<file path="src/rtl/vend_pkg.sv">
// Shared coin codes and feeder state encoding for the newspaper vending
// datapath; imported by the coin feeder and the vending controller.
package vend_pkg;

  typedef enum logic [1:0] {
    COIN_0  = 2'b00,
    COIN_5  = 2'b01,
    COIN_10 = 2'b10
  } coin_t;

  typedef enum logic [1:0] {
    IDLE  = 2'b00,
    ISSUE = 2'b01,
    GAP   = 2'b10
  } feeder_state_t;

  // Monetary value of a coin code in cents; 11 is never produced.
  function automatic logic [7:0] coin_value(input logic [1:0] code);
    case (code)
      COIN_5:  coin_value = 8'd5;
      COIN_10: coin_value = 8'd10;
      default: coin_value = 8'd0;
    endcase
  endfunction

endpackage

</file>
<file path="src/rtl/coin_debounce.sv">
// Saturating run-length counter for one coin-slot sensor; o_qualify fires
// once per high run, on the edge where the count reaches DEBOUNCE.
module coin_debounce #(
  parameter int DEBOUNCE = 3
) (
  input  logic clock,
  input  logic reset,
  input  logic i_sense,
  output logic o_qualify
);

  localparam int CW = $clog2(DEBOUNCE + 1);
  localparam logic [CW-1:0] CNT_LAST = CW'(DEBOUNCE - 1);
  localparam logic [CW-1:0] CNT_MAX  = CW'(DEBOUNCE);

  logic [CW-1:0] r_cnt;

  always_ff @(posedge clock or negedge reset) begin
    if (!reset) begin
      r_cnt <= '0;
    end else if (!i_sense) begin
      r_cnt <= '0;
    end else if (r_cnt != CNT_MAX) begin
      r_cnt <= r_cnt + 1'b1;
    end
  end

  // Combinational so the FIFO write lands on the qualifying edge itself.
  assign o_qualify = i_sense && (r_cnt == CNT_LAST);

endmodule

</file>
<file path="src/rtl/coin_feeder.sv">
// Coin-acceptor front end: debounced sensors feed a coin FIFO drained by a
// paced IDLE/ISSUE/GAP issuer. COIN_FEEDER_TALLY_EN adds an 8-bit tally output.
module coin_feeder
  import vend_pkg::*;
#(
  parameter int DEPTH    = 4,
  parameter int DEBOUNCE = 3
) (
  input  logic          clock,
  input  logic          reset,
  input  logic          sense5,
  input  logic          sense10,
  input  logic          newspaper,
  output logic [1:0]    coin,
  output logic          full,
  output logic          reject,
  output feeder_state_t o_dbg_state
`ifdef COIN_FEEDER_TALLY_EN
  ,
  output logic [7:0]    tally
`endif
);

  localparam int AW = $clog2(DEPTH);
  localparam logic [AW:0] COUNT_FULL = (AW + 1)'(DEPTH);

  logic          w_ev5;
  logic          w_ev10;
  logic          w_single;
  logic          w_both;
  logic          w_push;
  logic          w_pop;
  logic          w_empty;
  logic [1:0]    w_code;
  logic [AW:0]   w_count_next;

  logic [1:0]    r_mem [DEPTH];
  logic [AW-1:0] r_wr_ptr;
  logic [AW-1:0] r_rd_ptr;
  logic [AW:0]   r_count;
  logic          r_full;
  logic          r_reject;
  logic [1:0]    r_coin;
  feeder_state_t r_state;

  coin_debounce #(.DEBOUNCE(DEBOUNCE)) u_deb5 (
    .clock     (clock),
    .reset     (reset),
    .i_sense   (sense5),
    .o_qualify (w_ev5)
  );

  coin_debounce #(.DEBOUNCE(DEBOUNCE)) u_deb10 (
    .clock     (clock),
    .reset     (reset),
    .i_sense   (sense10),
    .o_qualify (w_ev10)
  );

  assign w_single = w_ev5 ^ w_ev10;
  assign w_both   = w_ev5 & w_ev10;
  // Uses the registered full flag, so a same-edge pop never rescues a coin.
  assign w_push   = w_single & ~r_full;
  assign w_empty  = (r_count == '0);
  assign w_pop    = !w_empty && !newspaper && (r_state != ISSUE);
  assign w_code   = w_ev10 ? COIN_10 : COIN_5;

  always_comb begin
    w_count_next = r_count;
    case ({w_push, w_pop})
      2'b10:   w_count_next = r_count + 1'b1;
      2'b01:   w_count_next = r_count - 1'b1;
      default: w_count_next = r_count;
    endcase
  end

  always_ff @(posedge clock) begin
    if (w_push) begin
      r_mem[r_wr_ptr] <= w_code;
    end
  end

  always_ff @(posedge clock or negedge reset) begin
    if (!reset) begin
      r_wr_ptr <= '0;
      r_rd_ptr <= '0;
      r_count  <= '0;
      r_full   <= 1'b0;
      r_reject <= 1'b0;
    end else begin
      if (w_push) r_wr_ptr <= r_wr_ptr + 1'b1;
      if (w_pop)  r_rd_ptr <= r_rd_ptr + 1'b1;
      r_count  <= w_count_next;
      r_full   <= (w_count_next == COUNT_FULL);
      r_reject <= w_both | (w_single & r_full);
    end
  end

  // The forced GAP after every ISSUE gives the controller one cycle to raise
  // newspaper before another coin can be presented.
  always_ff @(posedge clock or negedge reset) begin
    if (!reset) begin
      r_state <= IDLE;
      r_coin  <= COIN_0;
    end else begin
      case (r_state)
        IDLE, GAP: begin
          if (w_pop) begin
            r_state <= ISSUE;
            r_coin  <= r_mem[r_rd_ptr];
          end else begin
            r_state <= IDLE;
            r_coin  <= COIN_0;
          end
        end
        ISSUE: begin
          r_state <= GAP;
          r_coin  <= COIN_0;
        end
        default: begin
          r_state <= IDLE;
          r_coin  <= COIN_0;
        end
      endcase
    end
  end

`ifdef COIN_FEEDER_TALLY_EN
  logic [7:0] r_tally;

  always_ff @(posedge clock or negedge reset) begin
    if (!reset) begin
      r_tally <= '0;
    end else if (w_pop) begin
      r_tally <= r_tally + coin_value(r_mem[r_rd_ptr]);
    end
  end

  assign tally = r_tally;
`endif

  assign coin        = r_coin;
  assign full        = r_full;
  assign reject      = r_reject;
  assign o_dbg_state = r_state;

endmodule

</file>
<file path="config.mk">
export PLATFORM = ihp-sg13g2
export DESIGN_NAME = coin_feeder
export DESIGN_NICKNAME = d
export VERILOG_FILES = /design/src/rtl/vend_pkg.sv /design/src/rtl/coin_debounce.sv /design/src/rtl/coin_feeder.sv
export SDC_FILE = /design/constraint.sdc
export NUM_CORES = 1
export LEC_CHECK = 0
export BUFFER_PORTS_ARGS = -buffer_cell sg13g2_buf_2
export CAP_MARGIN = 40
export CORE_AREA = 20 20 83 86
export DETAILED_ROUTE_END_ITERATION = 8
export DIE_AREA = 0 0 103 106
export MAX_ROUTING_LAYER = Metal4
export PLACE_DENSITY = 0.78
export SLEW_MARGIN = 20
export SYNTH_ARGS = -nofsm -noshare
export SYNTH_HDL_FRONTEND = slang
export SYNTH_HIERARCHICAL = 1
export SYNTH_SLANG_ARGS = --single-unit
</file>
<file path="constraint.sdc">
create_clock -name clock -period 1.6 [get_ports clock]
set_input_delay 0.16 -clock clock [delete_from_list [all_inputs] [get_ports clock]]
set_output_delay 0.16 -clock clock [all_outputs]
set_load 0.02 [all_outputs]
</file>
-- Word level (Yosys, flattened, before mapping)
Memory sizes are Yosys's and may differ from the RTL's.
Cells that the tools add are included.
- input port bits: 5
- output and inout bits: 6
- memories kept: 1
- memory bits (writable): 8
- word-level logic and storage cells: 55
- flip-flop bits (word level): 17
- bitwise gates (word level): 6
- reduce and logical (&&, ||, !) cells: 9
- add/sub/neg operators: 6
- equality and inequality tests: 12
- mux-type cells: 12
- memories (name ; words ; bits a word ; read ports ; clocked after Yosys merged registers in ; wr ports ; RTL line ; RTL):
    r_mem ; 4 ; 2 ; 1 ; 0 ; 1 ; coin_feeder.sv:37 ; logic [1:0] r_mem [DEPTH];
- operator list (operator ; count):
    two-way mux 2 bit ; 7
    adder 2 x 1 -> 2 bit (second input constant) ; 4
    equality test 2 bit (second input constant) ; 4
    inequality test 2 x 1 -> 1 bit (second input constant) ; 3
    one-hot mux 3 bit (2 select lines) ; 1
    equality test 2 x 1 -> 1 bit (second input constant) ; 2
    logical AND 1 bit ; 4
    inequality test 2 bit (second input constant) ; 2
    one-hot mux 2 bit (2 select lines) ; 1
    adder 3 x 1 -> 3 bit (second input constant) ; 1
    AND 1 bit ; 3
    equality test 3 bit (second input constant) ; 1
    logical NOT 3 bit ; 1
    two-way mux 1 bit ; 3
    subtractor 3 x 1 -> 3 bit (second input constant) ; 1
    logical NOT 1 bit ; 2
    logical NOT 2 bit ; 1
    OR reduction 2 bit ; 1
    NOT 1 bit ; 1
    OR 1 bit ; 1
    XOR 1 bit ; 1

-- Depth between registers and ports, before layout
Gate-level depths: netlist of the first run.
- depth in word-level cells: 7
- gate-level depth with buffers: 7
- depth with buffers taken out: 6

-- By module
The synthesis of the first run kept the hierarchy.
- by module, submodules not included (module ; area an instance (sq um) ; instances ; sequential area each (sq um) ; cells each):
    coin_feeder ; 1807.1 ; 1 ; 1028.8 ; 82
    coin_debounce ; 148.8 ; 2 ; 98.0 ; 8

-- Worst setup path before layout of the first run
Ideal clock, no wire load.
- kind: register -> register
- start point: register u_deb10.r_cnt[0]
- end point: memory r_mem[0][1]
- required time: 1.477 ns
- arrival time: 1.003 ns
- path buffers: 1
- setup slack: 0.474 ns
- setup time: 0.123 ns
- period minus slack after synthesis: 1.126 ns
- stages on the path, launching flop included: 8
- cells stage by stage: dfrbpq_1 inv_1 and3_1 buf_8 xor2_1 nand2_2 nor3_1 mux2_2
- elaborated cells between the ends (all ways): 7
- classes of those cells: 1 x eq/ne; 3 x mux; 2 x bitwise; 1 x reduce/logical
- RTL lines (element ; RTL line ; RTL):
    start, declared ; coin_debounce.sv:16 ; logic [CW-1:0] r_cnt;
    start signal, assigned ; coin_debounce.sv:24 ; r_cnt <= r_cnt + 1'b1;
    equality test 2 bit ; coin_debounce.sv:29 ; assign o_qualify = i_sense && (r_cnt == CNT_LAST);
    logical AND 1 bit ; coin_debounce.sv:29 ;
    two-way mux 2 bit ; coin_feeder.sv:66 ; assign w_code = w_ev10 ? COIN_10 : COIN_5;
    net w_code[1] ; coin_feeder.sv:34 ; logic [1:0] w_code;
    end, declared ; coin_feeder.sv:37 ;
The timed path passes the listed nets, and every way through them passes these cells.

-- Final worst setup path of the first run
Ends and elaborated chain as after synthesis.

==> results.yml, run 1 <==
timing:
  setup-violations-final: 0
  hold_viol: 0
  whs_ns: 0.111
  period_needed_ns: 1.32
  slew_viol_final: 0
  fin_skew_ns: 0.00609
  drv_fanout: 0
  rsz0062_at_grt: "false"
  fmax_mhz: 759
  fin_tns_setup_ns: 0
  finalCritPeriodShare_pct: 82.4
  tightest_slew_ns: 0.287
  relSlewSlack_pct: 88.6
clock_tree:
  clk_pin_slew_ns: 0.08
  clk_path_buf_depth: 2
  post-cts-setup-buffers: 0
  cts_buffers: 5
  cts_tree: "done"
  cts_resized: 0
  htreeDepth: 2
  root_buffer: "buf_2"
  clk_latency_ns: 0.20
  cts.sinks: 25
  postCtsHoldBufs: 0
layout:
  synthToLayoutAreaGrowth_pct: 8.79
  multiInputGateArea_um2: 786
  final_common_cell: "dfrbpq_1"
  seqCellArea_mm2: 0.00122
  final_cell_mix: "dfrbpq_1, buf_2, inv_1, tiehi"
  drive_above_1_share_pct: 17.1
  num_antenna_cells: 0
  fillers: 193
  final_nets: 127
  final_cell_count_no_fill: 123
worst_setup_path:
  critPathKind: "reg -> reg"
  reg2reg_from: "u_deb10/r_cnt[0]$_DFFE_PN0P_"
  critical_path.max_fanout: 8
  cp-startpoint: "u_deb10/r_cnt[0]$_DFFE_PN0P_"
  crit_path_end: "r_mem[0][1]$_DFFE_PP_"
  crit_arrival_ns: 1.40
  critPathCaptureType: "flop"
  reg2reg_to: "r_mem[0][1]$_DFFE_PP_"
  required_ns: 1.69
  timing.reg2reg.setup_slack_ns: 0.28
  worstRegToRegCells: 6
  crit_path_start_kind: "flop"
global_routing:
  grt.metal3_usage_pct: 6.58
  grt_pass1_wl_mm: 4.69
  grt_pass1_vias: 755
  metal2_usage_pct: 10.4
  grt_overflow: 0
  grt_use_metal4_pct: 0
  busiest_layer: "Metal2"
  antenna_found_initial: 0
  grt_usage_pct: 5.78
  grt_max_degree: 9
drt:
  drt-initial-drc-count: 25
  route.detailed.drc: 0
  postRouteAntennaNets: 0
  vias: 731
  wl_mm: 2.84
  vias_per_cell: 5.94
  firstDrtPassIters: 4
  wl_per_cell_um: 23.1
placement:
  hpwl_mm: 2.11
  io_buffers: 10
  routabilityCongestion: 0.588
  dpl.cell_count: 115
pwr:
  leakage_nw: 104
  finalPower_w: 0.00182
  power_density_mw_per_mm2: 797
  ir_worst_vdd_mv: 3.99
synth:
  syn_area_mm2: 0.00210
  ys_seq_area_share_pct: 58.2
  ys_ff_latch: 25
  synth.distinct_cells: 28
  synthesis.instances: 98
  syn_area_per_cell_um2: 21.5
  synth-main-ff-cell: "dfrbpq_1"
  yosysWarningCount: 5
floorplan:
  core.rowCount: 16
  tapCellCount: 0
  coreArea_mm2: 0.00377
  ios: 11
  die_w_um: 103
  dieArea_mm2: 0.0109
  die_h_um: 106
  start_util_pct: 55.8
flow_run:
  maxCapViolations: 0
hold_path:
  hold_class: "in -> reg"
  min_delay_path_depth: 3
outcome:
  status: "finished, final reports clean"
==> worst max-delay path: stages, from the launching register on <==
cell	delay, ns
dfrbpq_1	0.21
inv_1	0.04
and3_1	0.23
xor2_1	0.22
nand2_2	0.11
nor3_1	0.18
mux2_2	0.22
==> flip-flops by register name (all words and copies together) (netlist names) <==
register / cells
u_deb5/r_cnt: 2
o_dbg_state: 2
r_mem: 8
full: 1
reject: 1
r_wr_ptr: 2
r_count: 3
u_deb10/r_cnt: 2
r_rd_ptr: 2
coin: 2
==> logic make-up after synthesis <==
logic type             count (synthesis)  synth area share, %
XOR/XNOR                               8                 5.52
flip-flops                            25                 58.2
buffers and inverters                 12                 4.14
AND/OR/NAND/NOR                       31                 15.3
AO/OA/AOI/OAI                          9                 4.05
multiplexers                          12                 12.5
other                                  1                0.345
==> worst min-delay path by stage <==
stage | from | to | slack (ns)
2_1_floorplan | newspaper | o_dbg_state[0]$_DFF_PN0_ | 0.23
3_3_place_gp | o_dbg_state[1]$_DFF_PN0_ | o_dbg_state[1]$_DFF_PN0_ | 0.26
3_5_place_dp | o_dbg_state[1]$_DFF_PN0_ | o_dbg_state[1]$_DFF_PN0_ | 0.28
4_1_cts | sense5 | u_deb5/r_cnt[1]$_DFFE_PN0P_ | 0.10
5_1_grt | sense5 | u_deb5/r_cnt[0]$_DFFE_PN0P_ | 0.09
6_report | sense5 | u_deb5/r_cnt[1]$_DFFE_PN0P_ | 0.11
==> report_power, final <==
part	total (W)	internal [W]	switching (W)
clock network	0.000196	0.0000685	0.000127
logic	0.000392	0.000229	0.000162
registers	0.00124	0.00112	0.000117
total	0.00182	0.00142	0.000407
==> final cells by class <==
type	count	share of cell area (%)
Tie cell	8	2.54
Timing Repair Buffer	12	4.60
Multi-Input combinational cell	60	34.3
Clock inverter	3	0.713
Inverter	10	2.38
Clock buffer	5	1.98
Sequential cell	25	53.5
==> Yosys cell counts, drive strengths merged (2+ instances only) <==
library cell | number | area share [%]
a21oi | 4 | 1.7
and2 | 4 | 1.7
and3 | 4 | 2.4
buf | 2 | 1.6
dfrbpq | 25 | 58
inv | 10 | 2.6
mux2 | 10 | 8.9
mux4 | 2 | 3.6
nand2 | 2 | 0.86
nand2b | 4 | 1.7
nand3 | 2 | 0.86
nor2 | 2 | 0.86
nor3 | 6 | 2.9
nor4 | 3 | 1.6
o21ai | 4 | 1.7
xnor2 | 7 | 4.8
==> routing by layer <==
metal   vias to the layer above  wire, um
Metal3                        8      1210
Metal1                      394         -
Metal4                        0        39
Metal5                        -         0
Metal2                      329      1590
==> stage by stage <==
step | util (%) | setup WS [ns] | instance area [um^2]
after floorplan | - | 0.474 | 2160
after global placement | 59.0 | 0.309 | 2230
final | 60.7 | 0.282 | 2290
after global routing | 60.7 | 0.199 | 2290
after CTS | 60.7 | 0.281 | 2290
after detailed placement | 59.0 | 0.290 | 2230
Power figures use the tool's default switching activity.
==> inputs of run 2 (changes only) <==
Clock period 1.6 ns to 1.3 ns, I/O delays scaled along.
==> results.yml, run 2 (same netlist as run 1, synthesis figures left out) <==
outcome:
  status: "finished, final reports clean"
drt:
  routed.top_layer: "Metal4"
  wl_per_cell_um: 21.3
  firstDrtPassIters: 4
  postRouteAntennaNets: 0
  vias: 737
  metal4_length_um: 69
  drt-initial-drc-count: 41
  wl_metal2_mm: 1.54
  wl_mm: 2.75
  route.detailed.drc: 0
  vias_per_cell: 5.71
  route.metal3.wl_mm: 1.14
timing:
  finalCritPeriodShare_pct: 90.5
  fmax_mhz: 850
  setup-violations-final: 0
  period_needed_ns: 1.18
  slew_viol_final: 0
  tightest_slew_ns: 0.266
  fin_skew_ns: 0.00629
  relSlewSlack_pct: 89.4
  hold_viol: 0
  drv_fanout: 0
  fin_tns_setup_ns: 0
  rsz0062_at_grt: "false"
global_routing:
  grt_pass1_wl_mm: 4.66
  antenna_found_initial: 0
  grt_max_degree: 9
  grt_usage_pct: 5.63
  grt_overflow: 0
  grt_pass1_vias: 782
layout:
  final_cell_count_no_fill: 129
  largestRegisters: "r_mem: 8 flops, r_count: 3 flops"
  drive_above_1_share_pct: 17.8
  largest_reg_flops: 8
  final_common_cell: "dfrbpq_1"
  synthToLayoutAreaGrowth_pct: 11.3
  final_cell_mix: "dfrbpq_1, buf_2, inv_1, tiehi"
  num_antenna_cells: 0
  regMostFlops: "r_mem"
  final_nets: 133
floorplan:
  coreArea_mm2: 0.00377
  dieArea_mm2: 0.0109
  tapCellCount: 0
  core.rowCount: 16
  die_w_um: 103
  start_util_pct: 55.8
  ios: 11
  die_h_um: 106
pwr:
  ir_worst_vdd_mv: 4.77
  leakage_nw: 101
  power_density_mw_per_mm2: 960
worst_setup_path:
  reg2reg_to: "r_mem[2][1]$_DFFE_PP_"
  critPathKind: "reg -> reg"
  critPathCaptureType: "flop"
  worstRegToRegCells: 6
  critical_path.max_fanout: 5
  crit_path_start_kind: "flop"
  crit_arrival_ns: 1.26
  required_ns: 1.39
  timing.reg2reg.setup_slack_ns: 0.12
  reg2reg_from: "u_deb10/r_cnt[0]$_DFFE_PN0P_"
hold_path:
  whs_endpoint: "u_deb5/r_cnt[1]$_DFFE_PN0P_"
  min_delay_path_depth: 3
  worstHoldStart: "sense5"
  hold_class: "in -> reg"
placement:
  dpl.cell_count: 116
  hpwl_mm: 2.03
  routabilityCongestion: 0.588
  io_buffers: 10
clock_tree:
  root_buffer: "buf_2"
  clk_path_buf_depth: 2
  cts_buffers: 5
  clk_pin_slew_ns: 0.07
  cts_tree: "done"
  clk_latency_ns: 0.20
  cts.sinks: 25
  postCtsHoldBufs: 0
  htreeDepth: 2
flow_run:
  maxCapViolations: 0
-- run 2: changes by cell type in the layout (fill, tap and decap cells not counted) --
cell / delta
buf_2: +1
nor3_1: -1
nor3_2: +1
buf_1: +5
-- run 2: where the power goes --
part | internal, W | switching, W | total, W
combinational | 0.000288 | 0.000198 | 0.000487
clock | 0.0000842 | 0.000155 | 0.000240
sequential | 0.00138 | 0.000143 | 0.00152
-- run 2: worst max-delay path by stage --
| stage | startpoint | end | slack, ns |
|---|---|---|---|
| 2_1_floorplan | u_deb10/r_cnt[0]$_DFFE_PN0P_ | r_mem[0][1]$_DFFE_PP_ | 0.17 |
| 3_3_place_gp | u_deb10/r_cnt[0]$_DFFE_PN0P_ | r_mem[0][1]$_DFFE_PP_ | 0.10 |
| 3_5_place_dp | u_deb5/r_cnt[0]$_DFFE_PN0P_ | r_mem[0][1]$_DFFE_PP_ | 0.08 |
| 4_1_cts | u_deb10/r_cnt[0]$_DFFE_PN0P_ | r_mem[0][1]$_DFFE_PP_ | 0.06 |
| 5_1_grt | u_deb5/r_cnt[0]$_DFFE_PN0P_ | r_count[2]$_DFF_PN0_ | 0.02 |
| 6_report | u_deb10/r_cnt[0]$_DFFE_PN0P_ | r_mem[2][1]$_DFFE_PP_ | 0.12 |
-- run 2: timing repair --
| item | CTS | global route |
|---|---|---|
| setup endpoints to repair | 0 | 5 |
| setup buffers | 0 | 5 |
| gates resized for setup | 0 | 1 |
| endpoints found under the hold margin | 0 | 0 |
-- run 2: layer usage --
| layer | vias up | global-route usage [%] |
|---|---|---|
| Metal4 | 0 | 0 |
| Metal1 | 409 | - |
| Metal5 | - | - |
| Metal3 | 13 | 5.92 |
| Metal2 | 315 | 10.9 |
-- run 2: critical path: stages, from the launching register on --
cell and delay [ns]:
dfrbpq_1 0.21, inv_1 0.03, and3_1 0.17, xnor2_1 0.16
nor2_2 0.14, and3_1 0.17, mux2_2 0.18
-- run 2: metrics by stage --
step,power (W),worst slack [ns],utilization (%),hold slack [ns],area (um^2)
2_1_floorplan,0.00190,0.174,-,0.204,2160
3_3_place_gp,0.00201,0.102,59.2,0.255,2240
3_5_place_dp,0.00202,0.0776,59.2,0.260,2240
4_1_cts,0.00225,0.0611,60.9,0.0731,2300
5_1_grt,0.00235,0.0193,62.1,0.0634,2340
6_report,0.00225,0.124,62.1,0.0822,2340
-- run 2: final cells by class --
| type | count | area, um^2 |
|---|---|---|
| clock inverters | 3 | 16.3 |
| multi-input cells | 60 | 793 |
| fillers | 184 | 1430 |
| clock buffers | 5 | 45.4 |
| flip-flops and latches | 25 | 1220 |
| repair buffers | 18 | 151 |
| tie cells | 8 | 58.1 |
| inverters | 10 | 54.4 |
==> inputs of run 3 (changes only) <==
Settings changed: CORE_AREA 20 20 83 86 to default, CORE_MARGIN from default to 20, CORE_UTILIZATION from default to 58, DIE_AREA 0 0 103 106 to default, PLACE_DENSITY 0.78 to 0.82, SYNTH_HIERARCHICAL 1 to default.
==> results.yml, run 3 <==
outcome:
  status: "finished, final reports clean"
global_routing:
  grt_pass1_wl_mm: 5.49
  antenna_found_initial: 0
  grt_max_degree: 9
  grt_pass1_vias: 948
  grt_overflow: 0
  grt_usage_pct: 6.60
clock_tree:
  htreeDepth: 2
  postCtsHoldBufs: 0
  clk_path_buf_depth: 2
  cts_buffers: 5
  cts.sinks: 25
  clk_pin_slew_ns: 0.08
  clk_latency_ns: 0.20
  cts_resized: 0
  root_buffer: "buf_2"
  post-cts-setup-buffers: 0
  cts_tree: "done"
synth:
  synth_top_area_share_pct: 54.3
  netlist_top_cells_area: "dfrbpq_1, o21ai_1, a21oi_1"
  ys_seq_area_share_pct: 54.3
  syn_area_per_cell_um2: 17.6
  yosysTopAreaCell: "dfrbpq_1"
  synth.distinct_cells: 26
  ys_ff_latch: 25
  synth.most_common_cell: "dfrbpq_1"
  synth-main-ff-cell: "dfrbpq_1"
  syn_area_mm2: 0.00226
  synth_common_cells: "dfrbpq_1, o21ai_1, inv_1"
  synthesis.instances: 128
  yosysWarningCount: 1
layout:
  synthToLayoutAreaGrowth_pct: 9.17
  largestRegisters: "r_mem: 8 flops, r_count: 3 flops"
  num_antenna_cells: 0
  final_cell_count_no_fill: 156
  regMostFlops: "r_mem"
  fillers: 169
  largest_reg_flops: 8
  final_common_cell: "dfrbpq_1"
  final_cell_mix: "dfrbpq_1, inv_1, buf_2, o21ai_1"
  drive_above_1_share_pct: 10.3
  final_nets: 160
timing:
  relSlewSlack_pct: 90.0
  fin_tns_setup_ns: 0
  drv_fanout: 0
  slew_viol_final: 0
  rsz0062_at_grt: "false"
  tightest_slew_ns: 0.252
  fmax_mhz: 846
  period_needed_ns: 1.18
  fin_skew_ns: 0.00957
  hold_viol: 0
  worst_slack_ns: 0.118
  setup-violations-final: 0
  finalCritPeriodShare_pct: 90.9
  whs_ns: 0.0798
hold_path:
  worstHoldStart: "sense10"
  hold_class: "in -> reg"
  whs_endpoint: "u_deb10.r_cnt[0]$_DFFE_PN0P_"
  min_delay_path_depth: 2
pwr:
  ir_worst_vdd_mv: 8.50
  leakage_nw: 76.9
  finalPower_w: 0.00228
  power_density_mw_per_mm2: 925
drt:
  postRouteAntennaNets: 0
  route.detailed.drc: 0
  vias_per_cell: 6.08
  metal4_length_um: 125
  wl_mm: 3.30
  wl_metal2_mm: 1.74
  vias: 949
  drt-initial-drc-count: 49
  route.metal3.wl_mm: 1.43
  wl_per_cell_um: 21.1
  firstDrtPassIters: 4
placement:
  dpl.cell_count: 148
  routabilityCongestion: 0.599
  dpl_worst_slack_ns: 0.157
  hpwl_mm: 2.57
  io_buffers: 10
worst_setup_path:
  crit_path_start_kind: "flop"
  reg2reg_from: "u_deb5.r_cnt[0]$_DFFE_PN0P_"
  critPathCaptureType: "flop"
  required_ns: 1.36
  reg2reg_to: "r_count[1]$_DFF_PN0_"
  worstRegToRegCells: 4
  slowest_delay_ns: 0.28
  crit_arrival_ns: 1.24
  timing.reg2reg.setup_slack_ns: 0.12
  critPathSlowestCell: "xor2_1"
  critical_path.max_fanout: 6
  critPathBufInv: 0
  crit_family: "simple AND/OR/NAND/NOR gates"
  cp_cell_sequence: "nand3b_1, xor2_1, nand2_2, a221oi_1"
  critPathKind: "reg -> reg"
floorplan:
  die_h_um: 102
  die_w_um: 102
  tapCellCount: 0
  coreArea_mm2: 0.00351
  core.rowCount: 15
  ios: 11
  start_util_pct: 64.2
  dieArea_mm2: 0.0105
flow_run:
  maxCapViolations: 0
[run 3: worst reg2reg max path, stage by stage (launching register included)]
cell and delay (ns):
dfrbpq_1 0.21, nand3b_1 0.23, xor2_1 0.28, nand2_2 0.15, a221oi_1 0.17
[run 3: area by class of cell]
class	instances	area [um^2]	area share [%]
repair buffers	17	142	5.75
flip-flops and latches	25	1220	49.7
clock inverters	3	16.3	0.663
inverters	13	70.8	2.87
multi-input cells	85	905	36.8
clock buffers	5	45.4	1.84
tie cells	8	58.1	2.36
[run 3: kinds of logic after synthesis]
family                 after synthesis  share of synthesized area [%]
XOR/XNOR                             7                           4.51
AND/OR/NAND/NOR                     48                           20.0
buffers and inverters               17                           5.23
AO/OA/AOI/OAI                       28                           12.3
other                                1                          0.322
multiplexers                         2                           3.38
flip-flops                          25                           54.3
[run 3: where the power goes]
part | internal (W) | switching [W]
clock network | 0.0000843 | 0.000157
logic | 0.000261 | 0.000280
registers | 0.00135 | 0.000143
total | 0.00170 | 0.000580
[run 3: how the worst max path moves through the flow]
| stage | endpoint | cells past startpoint | slack [ns] | start |
|---|---|---|---|---|
| floorplan | r_count[1]$_DFF_PN0_ | 5 | 0.34 | u_deb10.r_cnt[0]$_DFFE_PN0P_ |
| global placement | r_mem[2][1]$_DFFE_PP_ | 7 | 0.24 | sense10 |
| detailed placement | r_count[1]$_DFF_PN0_ | 4 | 0.16 | u_deb5.r_cnt[0]$_DFFE_PN0P_ |
| CTS | r_count[1]$_DFF_PN0_ | 4 | 0.13 | u_deb5.r_cnt[0]$_DFFE_PN0P_ |
| global route | r_count[1]$_DFF_PN0_ | 4 | 0.01 | u_deb5.r_cnt[0]$_DFFE_PN0P_ |
| finish | r_count[1]$_DFF_PN0_ | 4 | 0.12 | u_deb5.r_cnt[0]$_DFFE_PN0P_ |
[run 3: per-layer routing]
metal / GRT usage [%] / share of wire, % / vias to the layer above
Metal1: - / - / 509
Metal2: 12.5 / 53 / 411
Metal3: 7.15 / 43 / 29
Metal4: 0 / 3.8 / 0
Metal5: - / 0 / -
[run 3: stage by stage]
stage | instance area [um^2] | util (%)
3_5_place_dp | 2400 | 68.4
4_1_cts | 2460 | 70.1
2_1_floorplan | 2310 | -
6_report | 2460 | 70.1
5_1_grt | 2460 | 70.1
3_3_place_gp | 2400 | 68.4
